<file path="config.mk">
export PLATFORM = asap7
export DESIGN_NAME = adc_out_fifo
export DESIGN_NICKNAME = d
export VERILOG_FILES = /design/src/rtl/adc_out_fifo.sv
export SDC_FILE = /design/constraint.sdc
export NUM_CORES = 1
export LEC_CHECK = 0
export BUFFER_PORTS_ARGS = -buffer_cell BUFx2_ASAP7_75t_R
export CORE_MARGIN = 1
export CORE_UTILIZATION = 55
export CORNER = BC
export CTS_CLUSTER_SIZE = 28
export DETAILED_ROUTE_END_ITERATION = 8
export PLACE_DENSITY = 0.75
export RECOVER_POWER = 50
export SLEW_MARGIN = 10
export SYNTH_ARGS = -nofsm -noshare
export SYNTH_HDL_FRONTEND = slang
export SYNTH_SLANG_ARGS = --single-unit
</file>
<file path="constraint.sdc">
# times in ps, capacitances in fF
create_clock -name clk -period 1030 [get_ports clk]
set_input_delay 154.5 -clock clk [delete_from_list [all_inputs] [get_ports clk]]
set_output_delay 154.5 -clock clk [all_outputs]
set_load 1 [all_outputs]
</file>
<file path="src/rtl/adc_out_fifo.sv">
// adc_out_fifo: round-half-up/saturating requantizer feeding a show-ahead FIFO with sticky overflow.
// Define ADC_OUT_SAT_CNT_EN to add the sat_cnt saturation counter output.
module adc_out_fifo #(
    parameter int IN_W  = 35,
    parameter int OUT_W = 16,
    parameter int SHIFT = 19,
    parameter int DEPTH = 8
) (
    input  logic                      clk,
    input  logic                      rst,
    input  logic                      en,
    input  logic                      in_vld,
    input  logic signed [IN_W-1:0]    in_dat,
    output logic                      out_vld,
    input  logic                      out_rdy,
    output logic signed [OUT_W-1:0]   out_dat,
    output logic [$clog2(DEPTH):0]    level,
`ifdef ADC_OUT_SAT_CNT_EN
    output logic [15:0]               sat_cnt,
`endif
    output logic                      ovf,
    input  logic                      ovf_clr
);
    localparam int AW = $clog2(DEPTH);
    localparam int SW = IN_W + 1;
    localparam logic signed [SW-1:0] RND  = SW'(1) << (SHIFT - 1);
    localparam logic signed [SW-1:0] MAXV = (SW'(1) << (OUT_W - 1)) - SW'(1);
    localparam logic signed [SW-1:0] MINV = -(SW'(1) << (OUT_W - 1));
    localparam logic [AW:0] FULL = (AW+1)'(DEPTH);

    logic signed [SW-1:0] sum, q;
    logic sat_hi, sat_lo;
    logic [OUT_W-1:0] res;
    logic r_vld_q;
    logic [OUT_W-1:0] r_dat_q;
    logic [AW:0] wr_q, rd_q, wr_d, rd_d, lvl_d;
    logic [OUT_W-1:0] mem [DEPTH];
    logic [OUT_W-1:0] out_dat_q, out_dat_d;
    logic ovf_q, ovf_d;
    logic full, pop, wr_en, drop;

    always_comb begin
        sum = $signed({in_dat[IN_W-1], in_dat}) + RND;
        q = sum >>> SHIFT;
        sat_hi = q > MAXV;
        sat_lo = q < MINV;
        res = sat_hi ? {1'b0, {(OUT_W-1){1'b1}}} : sat_lo ? {1'b1, {(OUT_W-1){1'b0}}} : q[OUT_W-1:0];
        level = wr_q - rd_q;
        full = level == FULL;
        out_vld = level != '0;
        pop = out_vld && out_rdy;
        wr_en = r_vld_q && (!full || pop);
        drop = r_vld_q && full && !pop;
        wr_d = wr_q + (AW+1)'(wr_en);
        rd_d = rd_q + (AW+1)'(pop);
        lvl_d = wr_d - rd_d;
        // the head register tracks the entry that will be at the read pointer after this edge
        out_dat_d = (wr_en && level == (AW+1)'(pop)) ? r_dat_q :
                    lvl_d != '0 ? mem[rd_d[AW-1:0]] : out_dat_q;
        ovf_d = (drop && en) || (ovf_q && !ovf_clr);
    end

    always_ff @(posedge clk) begin
        if (wr_en)
            mem[wr_q[AW-1:0]] <= r_dat_q;
    end

    always_ff @(posedge clk) begin
        if (rst) begin
            r_vld_q   <= 1'b0;
            r_dat_q   <= '0;
            wr_q      <= '0;
            rd_q      <= '0;
            out_dat_q <= '0;
            ovf_q     <= 1'b0;
        end else begin
            r_vld_q <= en && in_vld;
            if (en && in_vld)
                r_dat_q <= res;
            wr_q      <= en ? wr_d : '0;
            rd_q      <= en ? rd_d : '0;
            out_dat_q <= en ? out_dat_d : out_dat_q;
            ovf_q     <= ovf_d;
        end
    end

    assign out_dat = out_dat_q;
    assign ovf     = ovf_q;

`ifdef ADC_OUT_SAT_CNT_EN
    logic [15:0] sat_cnt_q;
    always_ff @(posedge clk) begin
        if (rst || ovf_clr)
            sat_cnt_q <= '0;
        else if (en && in_vld && (sat_hi || sat_lo) && sat_cnt_q != 16'hFFFF)
            sat_cnt_q <= sat_cnt_q + 16'd1;
    end
    assign sat_cnt = sat_cnt_q;
`endif
endmodule

</file>
==> results.toml, run 1 <==
[place]
io_buffers = 44
dpl_worst_slack_ps = 492
dp.cells = 1002
dpl.hpwl_um = 1600
place.gp.congestion = 0.544

[yosys]
yosys.area.top_type_share_pct = 38.8
synth_cell_types = 40
synthesis.area_um2 = 128
synth_cells = 915
synth_nets = 957
ys_ff_latch = 170
post-synth-top-count-cell = "AOI21x1"
yosys_warnings = 1
seq_area_frac_synth_pct = 38.8
synthFlopType = "DFFHQNx1"
synthArstFlopShare_pct = 0
synth_area_leaders = "DFFHQNx1 39%, AOI21x1 18%, AND2x2 11%"
yosys-top-cells-count = "193 x AOI21x1, 170 x DFFHQNx1, 164 x AND2x2"
synth_top_cell_by_area = "DFFHQNx1"
synth.avg_cell_area_um2 = 0.140

[worst_setup_path]
critPathBufInv = 2
endpoint = "out_dat[10]$_SDFFE_PP0P_"
start_kind = "register"
crit_fanout = 66
cp_slowest_cell = "DFFHQNx1"
rrSetupSlack_ps = 433
timing.rr.end = "out_dat[10]$_SDFFE_PP0P_"
r2r_cells = 10
critical_path_class = "register to register"
cp.depth = 10
endpoint_kind = "register"
cp.required_ps = 1085
startpoint = "wr_q[2]$_SDFF_PP0_"
critical_path.top_delay_family = "compound AO/OA/AOI/OAI gates"
rr_startpoint = "wr_q[2]$_SDFF_PP0_"
crit_arrival_ps = 652
worst_path_largest_cell_delay_ps = 115
path_cells = "INVx1 > AOI22x1 > AO22x1 > AO32x1 > AOI211x1 > BUFx2 > NOR3x1 > AOI211x1 > OA31x2 > OA31x2"

[outcome]
outcome = "finished clean"

[clock_tree]
cts_max_path_buffers = 2
cts_tree = "done"
cts_hold_buf = 0
clkTransAtPathRegs_ps = 14
cts_max_level = 4
worstSkewPairLatency_ps = 65
clkSinkCount = 170
cts_resized = 0
cts_root_buffer = "BUFx4"
cts_setup_buffers = 0
cts_made_buffers = 17

[routing]
drcViolationCount = 0
vias = 8030
ant_nets = 0
drt-wirelength-per-cell_um = 2.33
drt_iter0_drc = 151
drt-m2-wl_um = 998
first_pass_iters = 2
routed_wl_um = 2410
m3_length_um = 1200
m4_length_um = 165
vias_per_cell = 7.77

[timing]
grt_setup_unrepaired = "no"
final.setup.tns_ps = 0
fin_crit_ps = 597
hold_viol = 0
worst_slack_ps = 433
worst_pin_slew_ps = 218
relSlewSlack_pct = 31.9
setup_viol = 0
hold_slack_ps = 35.5
maxSlewViolCount = 0
skew_ps = 4.81
fmax_mhz = 1670
period_share_pct = 58.0

[cells_and_area]
nets = 951
drive_gt1_share_pct = 36.4
fin_cells = 1034
syn_to_final_growth_pct = 5.93
diodes = 0

[floorplanning]
rows = 56
core_um2 = 229
die_h_um = 17.3
io_pins = 63
die-area_um2 = 298
start_util_pct = 55.8
die_w_um = 17.3

[pwr]
p_per_area_nw_per_um2 = 4260
vdd_drop_max_uv = 1640
power_uw = 577
cellLeakagePower_uw = 0.0939

[global_route]
grt_max_degree = 67
grt_pass1_vias = 7299
grt_usage_pct = 9.94
grt_pass1_wl_um = 3800
grt_overflow = 0

[worst_hold_path]
hold_class = "register to register"

[run]
maxCapViolCount = 0
## layout by cell type, fill, tap and decap left out, types with 3 or more instances in the layout
cell type,instances
AND2x2,164
BUFx10,16
DFFHQNx1,170
AND4x1,5
XNOR2x2,16
BUFx2,45
OA211x2,5
NAND2x1,28
INVx3,3
AO21x1,6
XOR2x2,3
XNOR2x1,3
OA21x2,24
AND3x1,43
NOR2x1,22
AOI211x1,3
AOI21x1,193
AOI22x1,31
OR2x2,7
INVx1,43
OR3x1,9
CKINVDCx5p33,4
INVx6,3
OA31x2,31
AO221x1,15
## layer usage
metal	vias to the layer above	part of all wire (%)	GRT usage [%]
M1	3117	-	-
M2	4504	41	24.2
M3	360	50	19.9
M4	49	6.9	2.52
M5	0	1.7	1.75
M6	0	0	0
M7	-	0	0
## worst min path at each step
| stage | from | endpoint | slack [ps] | cells after the start |
|---|---|---|---|---|
| 5_1_grt | mem[5][4]$_DFFE_PP_ | mem[5][4]$_DFFE_PP_ | 36 | 1 |
| 2_1_floorplan | mem[5][10]$_DFFE_PP_ | mem[5][10]$_DFFE_PP_ | 35 | 1 |
| 3_3_place_gp | mem[7][2]$_DFFE_PP_ | mem[7][2]$_DFFE_PP_ | 35 | 1 |
| 6_report | mem[5][2]$_DFFE_PP_ | mem[5][2]$_DFFE_PP_ | 35 | 1 |
| 3_5_place_dp | mem[7][9]$_DFFE_PP_ | mem[7][9]$_DFFE_PP_ | 36 | 1 |
| 4_1_cts | mem[7][9]$_DFFE_PP_ | mem[7][9]$_DFFE_PP_ | 36 | 1 |
## area by class of cell
class | instances | area (µm²)
multi-input cells | 627 | 70.7
repair buffers | 46 | 3.37
flip-flops and latches | 170 | 49.6
inverters | 47 | 2.19
well taps | 112 | 3.27
clock buffers | 21 | 4.39
fillers | 1118 | 93.9
clock inverters | 11 | 1.98
## sequential cells by signal, indices dropped and copies added (netlist names)
| name | cells |
|---|---|
| r_vld_q | 1 |
| rd_q | 4 |
| ovf | 1 |
| wr_q | 4 |
| r_dat_q | 16 |
| mem | 128 |
| out_dat | 16 |
## cells by family after synthesis
group	synth area share [%]
DFF	38.8
buffers and inverters	5.94
xor gates and xnor gates	3.07
adders and majority gates	0.160
and+or+nand+nor	19.8
AOI/OAI and AO/OA	32.3
## metrics by stage
stage          util (%)  cell area [µm²]
6_report           59.1              136
5_1_grt            59.1              136
4_1_cts            59.1              136
3_5_place_dp       56.3              129
3_3_place_gp       56.3              129
2_1_floorplan         -              128
## where the power goes
part	internal, µW	total [µW]	switching, µW
sequential	268	282	13.5
combinational	29.1	58.6	29.5
clock	128	237	108
total	426	577	151
No activity file was read; power rests on OpenSTA's default activity.
==> run 2, diff against run 1 <==
--- a/config.mk
+++ b/config.mk
@@ -5,6 +5,7 @@
 export SDC_FILE = /design/constraint.sdc
 export NUM_CORES = 1
 export LEC_CHECK = 0
+export ABC_AREA = 1
 export BUFFER_PORTS_ARGS = -buffer_cell BUFx2_ASAP7_75t_R
 export CORE_MARGIN = 1
 export CORE_UTILIZATION = 55
==> constraint.sdc (replaced) <==
# times in ps, capacitances in fF
create_clock -name clk -period 610 [get_ports clk]
set_input_delay 91.5 -clock clk [delete_from_list [all_inputs] [get_ports clk]]
set_output_delay 91.5 -clock clk [all_outputs]
set_load 1 [all_outputs]
==> run 2 against run 1 <==
Compared with the run above: clock skew grew 0.28 ps; first-iteration DRC count fell by 1.3%; critical path type unchanged; setup slack got worse by 360 ps; critical path depth is 7 higher; largest cell class unchanged; hold slack worse by 1.9 ps; non-clock buffer count increased by 5; area after synthesis grew 6.2%; die area rose by 5.5%; global-route usage is 0.53 points lower; maximum frequency grew 10%; sequential cell count is the same; largest power group unchanged; sequential power increased by 62%.
==> results.toml, run 2 <==
[outcome]
outcome = "finished clean"

[yosys]
yosys-top-cells-count = "175 x NAND2x1, 173 x NOR2x1, 170 x DFFHQNx1"
synth_cells = 1074
synthFlopType = "DFFHQNx1"
synth_nets = 1116
synthesis.area_um2 = 136
yosys.area.top_type_share_pct = 36.5
synth_cell_types = 32
synth_area_leaders = "DFFHQNx1 36%, NAND2x1 11%, NOR2x1 11%"
synthArstFlopShare_pct = 0
yosys_warnings = 1
synth.avg_cell_area_um2 = 0.126
ys_ff_latch = 170
post-synth-top-count-cell = "NAND2x1"
seq_area_frac_synth_pct = 36.5
synth_top_cell_by_area = "DFFHQNx1"

[cells_and_area]
largest_reg_flops = 128
finish.utilization_pct = 59.7
final_cell_mix = "176 x NAND2x1, 173 x NOR2x1, 170 x DFFHQNx1, 111 x OA21x2, 92 x INVx1"
drive_gt1_share_pct = 23.6
diodes = 0
fillerInstances = 1306
syn_to_final_growth_pct = 5.89
nets = 1125
mostFrequentLayoutCell = "NAND2x1"

[worst_setup_path]
critical_path.most_common_cell = "NOR2x1"
start_kind = "register"
r2r_cells = 17
cp_slowest_cell = "NAND2x2"
path_cells = "INVx5 > NAND2x1 > INVx1 > FAx1 > XNOR2x2 > NOR2x1 > AOI21x1 > NAND2x1 > NAND2x2 > BUFx6f > BUFx3 > NOR2x1 > AOI211x1 > NOR2x1 > OAI21x1 > NOR2x1 > NOR2x2"
worst_path_largest_cell_delay_ps = 74
cp.required_ps = 663
crit_arrival_ps = 595
crit_fanout = 33
rrSetupSlack_ps = 69
critical_path_class = "register to register"
endpoint_kind = "register"
timing.rr.end = "out_dat[10]$_SDFFE_PP0P_"
rr_startpoint = "rd_q[0]$_SDFF_PP0_"

[clock_tree]
cts_root_buffer = "BUFx4"
cts_hold_buf = 0
clkSinkCount = 170
cts_setup_buffers = 0
cts_max_path_buffers = 2
cts_resized = 0
worstSkewPairLatency_ps = 64
cts_max_level = 4
clkTransAtPathRegs_ps = 16
cts_tree = "done"
cts_made_buffers = 17

[floorplanning]
die-area_um2 = 314
start_util_pct = 56.4
die_h_um = 17.7
core_um2 = 241
rows = 57
die_w_um = 17.7
io_pins = 63

[routing]
drt-wirelength-per-cell_um = 1.98
m4_length_um = 148
routed_wl_um = 2400
drcViolationCount = 0
vias = 8510
drt_iter0_drc = 149
drt-m2-wl_um = 1020
vias_per_cell = 7.03
first_pass_iters = 4
ant_nets = 0
m3_length_um = 1190

[timing]
grt_setup_unrepaired = "no"
fin_crit_ps = 541
skew_ps = 5.09
relSlewSlack_pct = 22.6
period_share_pct = 88.7
final.setup.tns_ps = 0
worst_pin_slew_ps = 248
hold_viol = 0
fmax_mhz = 1850
maxSlewViolCount = 0
setup_viol = 0

[pwr]
p_per_area_nw_per_um2 = 6670
combPwrFrac_pct = 14.2
cellLeakagePower_uw = 0.0943
switchingPower_uw = 270
vdd_drop_max_uv = 3040
cell_internal_pwr_uw = 689
power_uw = 959
netSwitchingFraction_pct = 28.2
p_clk_share_pct = 38.3
seqPwrFrac_pct = 47.5

[global_route]
grt_max_degree = 65
grt_usage_pct = 9.41
grt_pass1_wl_um = 3850
grt_pass1_vias = 7897
grt_overflow = 0

[place]
place.gp.congestion = 0.542
dpl.hpwl_um = 1520
io_buffers = 44

[worst_hold_path]
hold_class = "primary input to register"
hp-start = "rst"
worstHoldPathCells = 2
worstHoldEndpoint = "r_dat_q[14]$_SDFFE_PP0P_"

[run]
maxCapViolCount = 0
## run 2: power by group through the flow
stage	logic (µW)	registers [µW]	clock network (µW)
final	136	456	367
after global routing	144	457	381
after CTS	137	456	369
after detailed placement	137	470	0
after global placement	135	470	0
after floorplan	116	469	0
## run 2: how the worst max path moves through the flow
stage,from,end,cells after the start,slack (ps)
after CTS,rd_q[0]$_SDFF_PP0_,out_dat[11]$_SDFFE_PP0P_,17,122
after global routing,rd_q[0]$_SDFF_PP0_,out_dat[6]$_SDFFE_PP0P_,17,50
after global placement,rd_q[0]$_SDFF_PP0_,out_dat[11]$_SDFFE_PP0P_,17,124
after floorplan,rd_q[0]$_SDFF_PP0_,out_dat[10]$_SDFFE_PP0P_,18,255
after detailed placement,rd_q[0]$_SDFF_PP0_,out_dat[6]$_SDFFE_PP0P_,17,122
final,rd_q[0]$_SDFF_PP0_,out_dat[10]$_SDFFE_PP0P_,17,69
## run 2: cells by family (layout without fill, tap and decap cells)
family	after synthesis	after routing	synth area share, %
AOI/OAI and AO/OA	307	307	25.7
xor gates and xnor gates	29	29	3.46
adders and majority gates	1	1	0.150
buffers and inverters	160	182	6.97
DFF	170	170	36.5
and+or+nand+nor	407	407	27.3
## run 2: routing by layer
layer / share of wire, % / GRT usage, %
M4: 6.2 / 2.04
M5: 1.4 / 1.97
M7: 0 / 0
M2: 43 / 22.5
M3: 50 / 19.2
M6: 0 / 0
## run 2: critical path: cells and delay by family, from the launching register on
kind            cells  cell delay [ps]
flops               1               67
fa+ha+maj           1               25
buf+inv             4               98
compound gates      3               45
xor+xnor            1               29
simple gates        8              220
## run 2: final cells by class
| class | count | area [µm²] | share of cell area, % |
|---|---|---|---|
| well taps | 114 | 3.32 | 2.31 |
| flip-flops and latches | 170 | 49.6 | 34.5 |
| repair buffers | 51 | 4.02 | 2.80 |
| clock buffers | 19 | 3.67 | 2.55 |
| inverters | 99 | 4.53 | 3.15 |
| multi-input cells | 744 | 76.8 | 53.4 |
| clock inverters | 13 | 1.97 | 1.37 |
## run 2: per-stage QoR
stage	setup WS [ps]	cells	hold slack, ps	instance area (µm²)
2_1_floorplan	255	1074	44.0	136
3_3_place_gp	124	1177	45.0	138
3_5_place_dp	122	1178	45.1	138
4_1_cts	122	1210	33.2	144
5_1_grt	49.9	1210	33.2	144
6_report	68.8	1210	33.6	144
==> run 3, diff against run 2 <==
--- a/config.mk
+++ b/config.mk
@@ -8,11 +8,11 @@
 export ABC_AREA = 1
 export BUFFER_PORTS_ARGS = -buffer_cell BUFx2_ASAP7_75t_R
 export CORE_MARGIN = 1
-export CORE_UTILIZATION = 55
+export CORE_UTILIZATION = 61
 export CORNER = BC
 export CTS_CLUSTER_SIZE = 28
 export DETAILED_ROUTE_END_ITERATION = 8
-export PLACE_DENSITY = 0.75
+export PLACE_DENSITY = 0.82
 export RECOVER_POWER = 50
 export SLEW_MARGIN = 10
 export SYNTH_ARGS = -nofsm -noshare
==> run 3 against run 2 <==
Compared with the run above: core utilization grew 7.3 points; via count is 0.45% higher; cell area up 0.89%; first-iteration DRC count decreased by 12%; count of clock-buffer cells in the layout grew 4; sequential power about the same; register-to-register slack better by 19 ps; largest power group unchanged; highest routed layer unchanged.
==> results.toml, run 3 (same netlist as run 2, synthesis figures left out) <==
[routing]
routed_wl_um = 2400
drt_iter0_drc = 131
drcViolationCount = 0
first_pass_iters = 4
drt-wirelength-per-cell_um = 2.00
vias = 8548
ant_nets = 0
vias_per_cell = 7.10

[floorplanning]
io_pins = 63
start_util_pct = 62.7
rows = 54
die_w_um = 16.9
die_h_um = 16.9
die-area_um2 = 286
core_um2 = 217

[clock_tree]
cts_root_buffer = "BUFx4"
cts_tree = "done"
cts_resized = 0
cts_max_path_buffers = 2
cts_made_buffers = 17
worstSkewPairLatency_ps = 63
clkTransAtPathRegs_ps = 14
clkSinkCount = 170
cts_hold_buf = 0
cts_setup_buffers = 0
cts_max_level = 4

[global_route]
grt_usage_pct = 10.5
grt_overflow = 0
grt_pass1_wl_um = 3850
grt_max_degree = 49
grt_pass1_vias = 7927

[timing]
worst_pin_slew_ps = 245
hold_viol = 0
fin_crit_ps = 522
skew_ps = 3.96
final.setup.tns_ps = 0
hold_slack_ps = 36.5
maxSlewViolCount = 0
setup_viol = 0
grt_setup_unrepaired = "no"
relSlewSlack_pct = 23.6
fmax_mhz = 1910
period_share_pct = 85.6

[pwr]
cellLeakagePower_uw = 0.0955
vdd_drop_max_uv = 2770
p_per_area_nw_per_um2 = 7170

[worst_setup_path]
cp_slowest_cell = "BUFx2"
crit_fanout = 48
endpoint_kind = "register"
cp.depth = 15
critical_path.top_delay_family = "simple AND/OR/NAND/NOR gates"
critical_path_class = "register to register"
critPathBufInv = 3
r2r_cells = 15
cp.required_ps = 670
worst_path_largest_cell_delay_ps = 90
path_cells = "INVx5 > NAND2x1 > INVx1 > FAx1 > XNOR2x2 > NOR2x1 > AOI21x1 > NAND2x1 > NAND2x2 > BUFx2 > AOI211x1 > OAI21x1 > OAI21x1 > NOR2x1 > NOR2x2"
crit_arrival_ps = 582
start_kind = "register"

[place]
place_area_um2 = 138
io_buffers = 44
dp.cells = 1172
dpl.hpwl_um = 1520
place.gp.congestion = 0.540

[cells_and_area]
drive_gt1_share_pct = 23.7
diodes = 0
fin_cells = 1204
final_cell_mix = "176 x NAND2x1, 173 x NOR2x1, 170 x DFFHQNx1, 111 x OA21x2, 91 x INVx1"
finish.utilization_pct = 67.0
nets = 1125
largest_reg_flops = 128
mostFrequentLayoutCell = "NAND2x1"
syn_to_final_growth_pct = 6.84
postLayoutCellArea_um2 = 145

[worst_hold_path]
hold_class = "primary input to register"
worstHoldPathCells = 2

[outcome]
outcome = "finished clean"

[run]
maxCapViolCount = 0
[run 3: changes by cell type in the layout (fill, tap and decap cells not counted), moves of 2 or more]
| cell | before | now |
|---|---|---|
| BUFx2 | 47 | 45 |
| BUFx6f | 4 | 0 |
| BUFx3 | 1 | 5 |
| INVx6 | 3 | 1 |
| INVx3 | 5 | 3 |
| BUFx24 | 0 | 3 |
| BUFx12 | 1 | 3 |
[run 3: power by group]
part / internal [µW] / switching, µW / leakage, µW
combinational: 61.6 / 76.7 / 0.0650
sequential: 444 / 11.5 / 0.0244
clock: 265 / 181 / 0.00605
[run 3: final cells by class]
type                       instances  area (µm²)
multi-input combinational        744        76.8
inverter                          99        4.55
tap                              108        3.15
clock inverter                     9        1.81
clock buffer                      23        5.38
fill                            1122        71.4
sequential                       170        49.6
timing repair buffer              51        3.92
[run 3: final timing paths]
kind	start	to	slack, ps
setup / recovery	rd_q[0]$_SDFF_PP0_	out_dat[6]$_SDFFE_PP0P_	88
setup reg to reg	rd_q[0]$_SDFF_PP0_	out_dat[6]$_SDFFE_PP0P_	88
hold / removal	rst	r_dat_q[14]$_SDFFE_PP0P_	37
hold reg to reg	mem[1][15]$_DFFE_PP_	mem[1][15]$_DFFE_PP_	46
[run 3: routing by layer]
metal	vias to the layer above	track usage, %	routed length [µm]	share of wire [%]
M7	-	0	0	0
M6	0	0	0	0
M5	0	2.15	38	1.6
M4	42	2.19	174	7.2
M3	338	22.5	1230	51
M2	4708	24.0	958	40
M1	3460	-	-	-
[run 3: through the flow]
stage,setup slack (ps),power (µW)
2_1_floorplan,255,585
3_3_place_gp,129,606
5_1_grt,70.1,1060
3_5_place_dp,125,608
4_1_cts,126,1040
6_report,87.6,1040
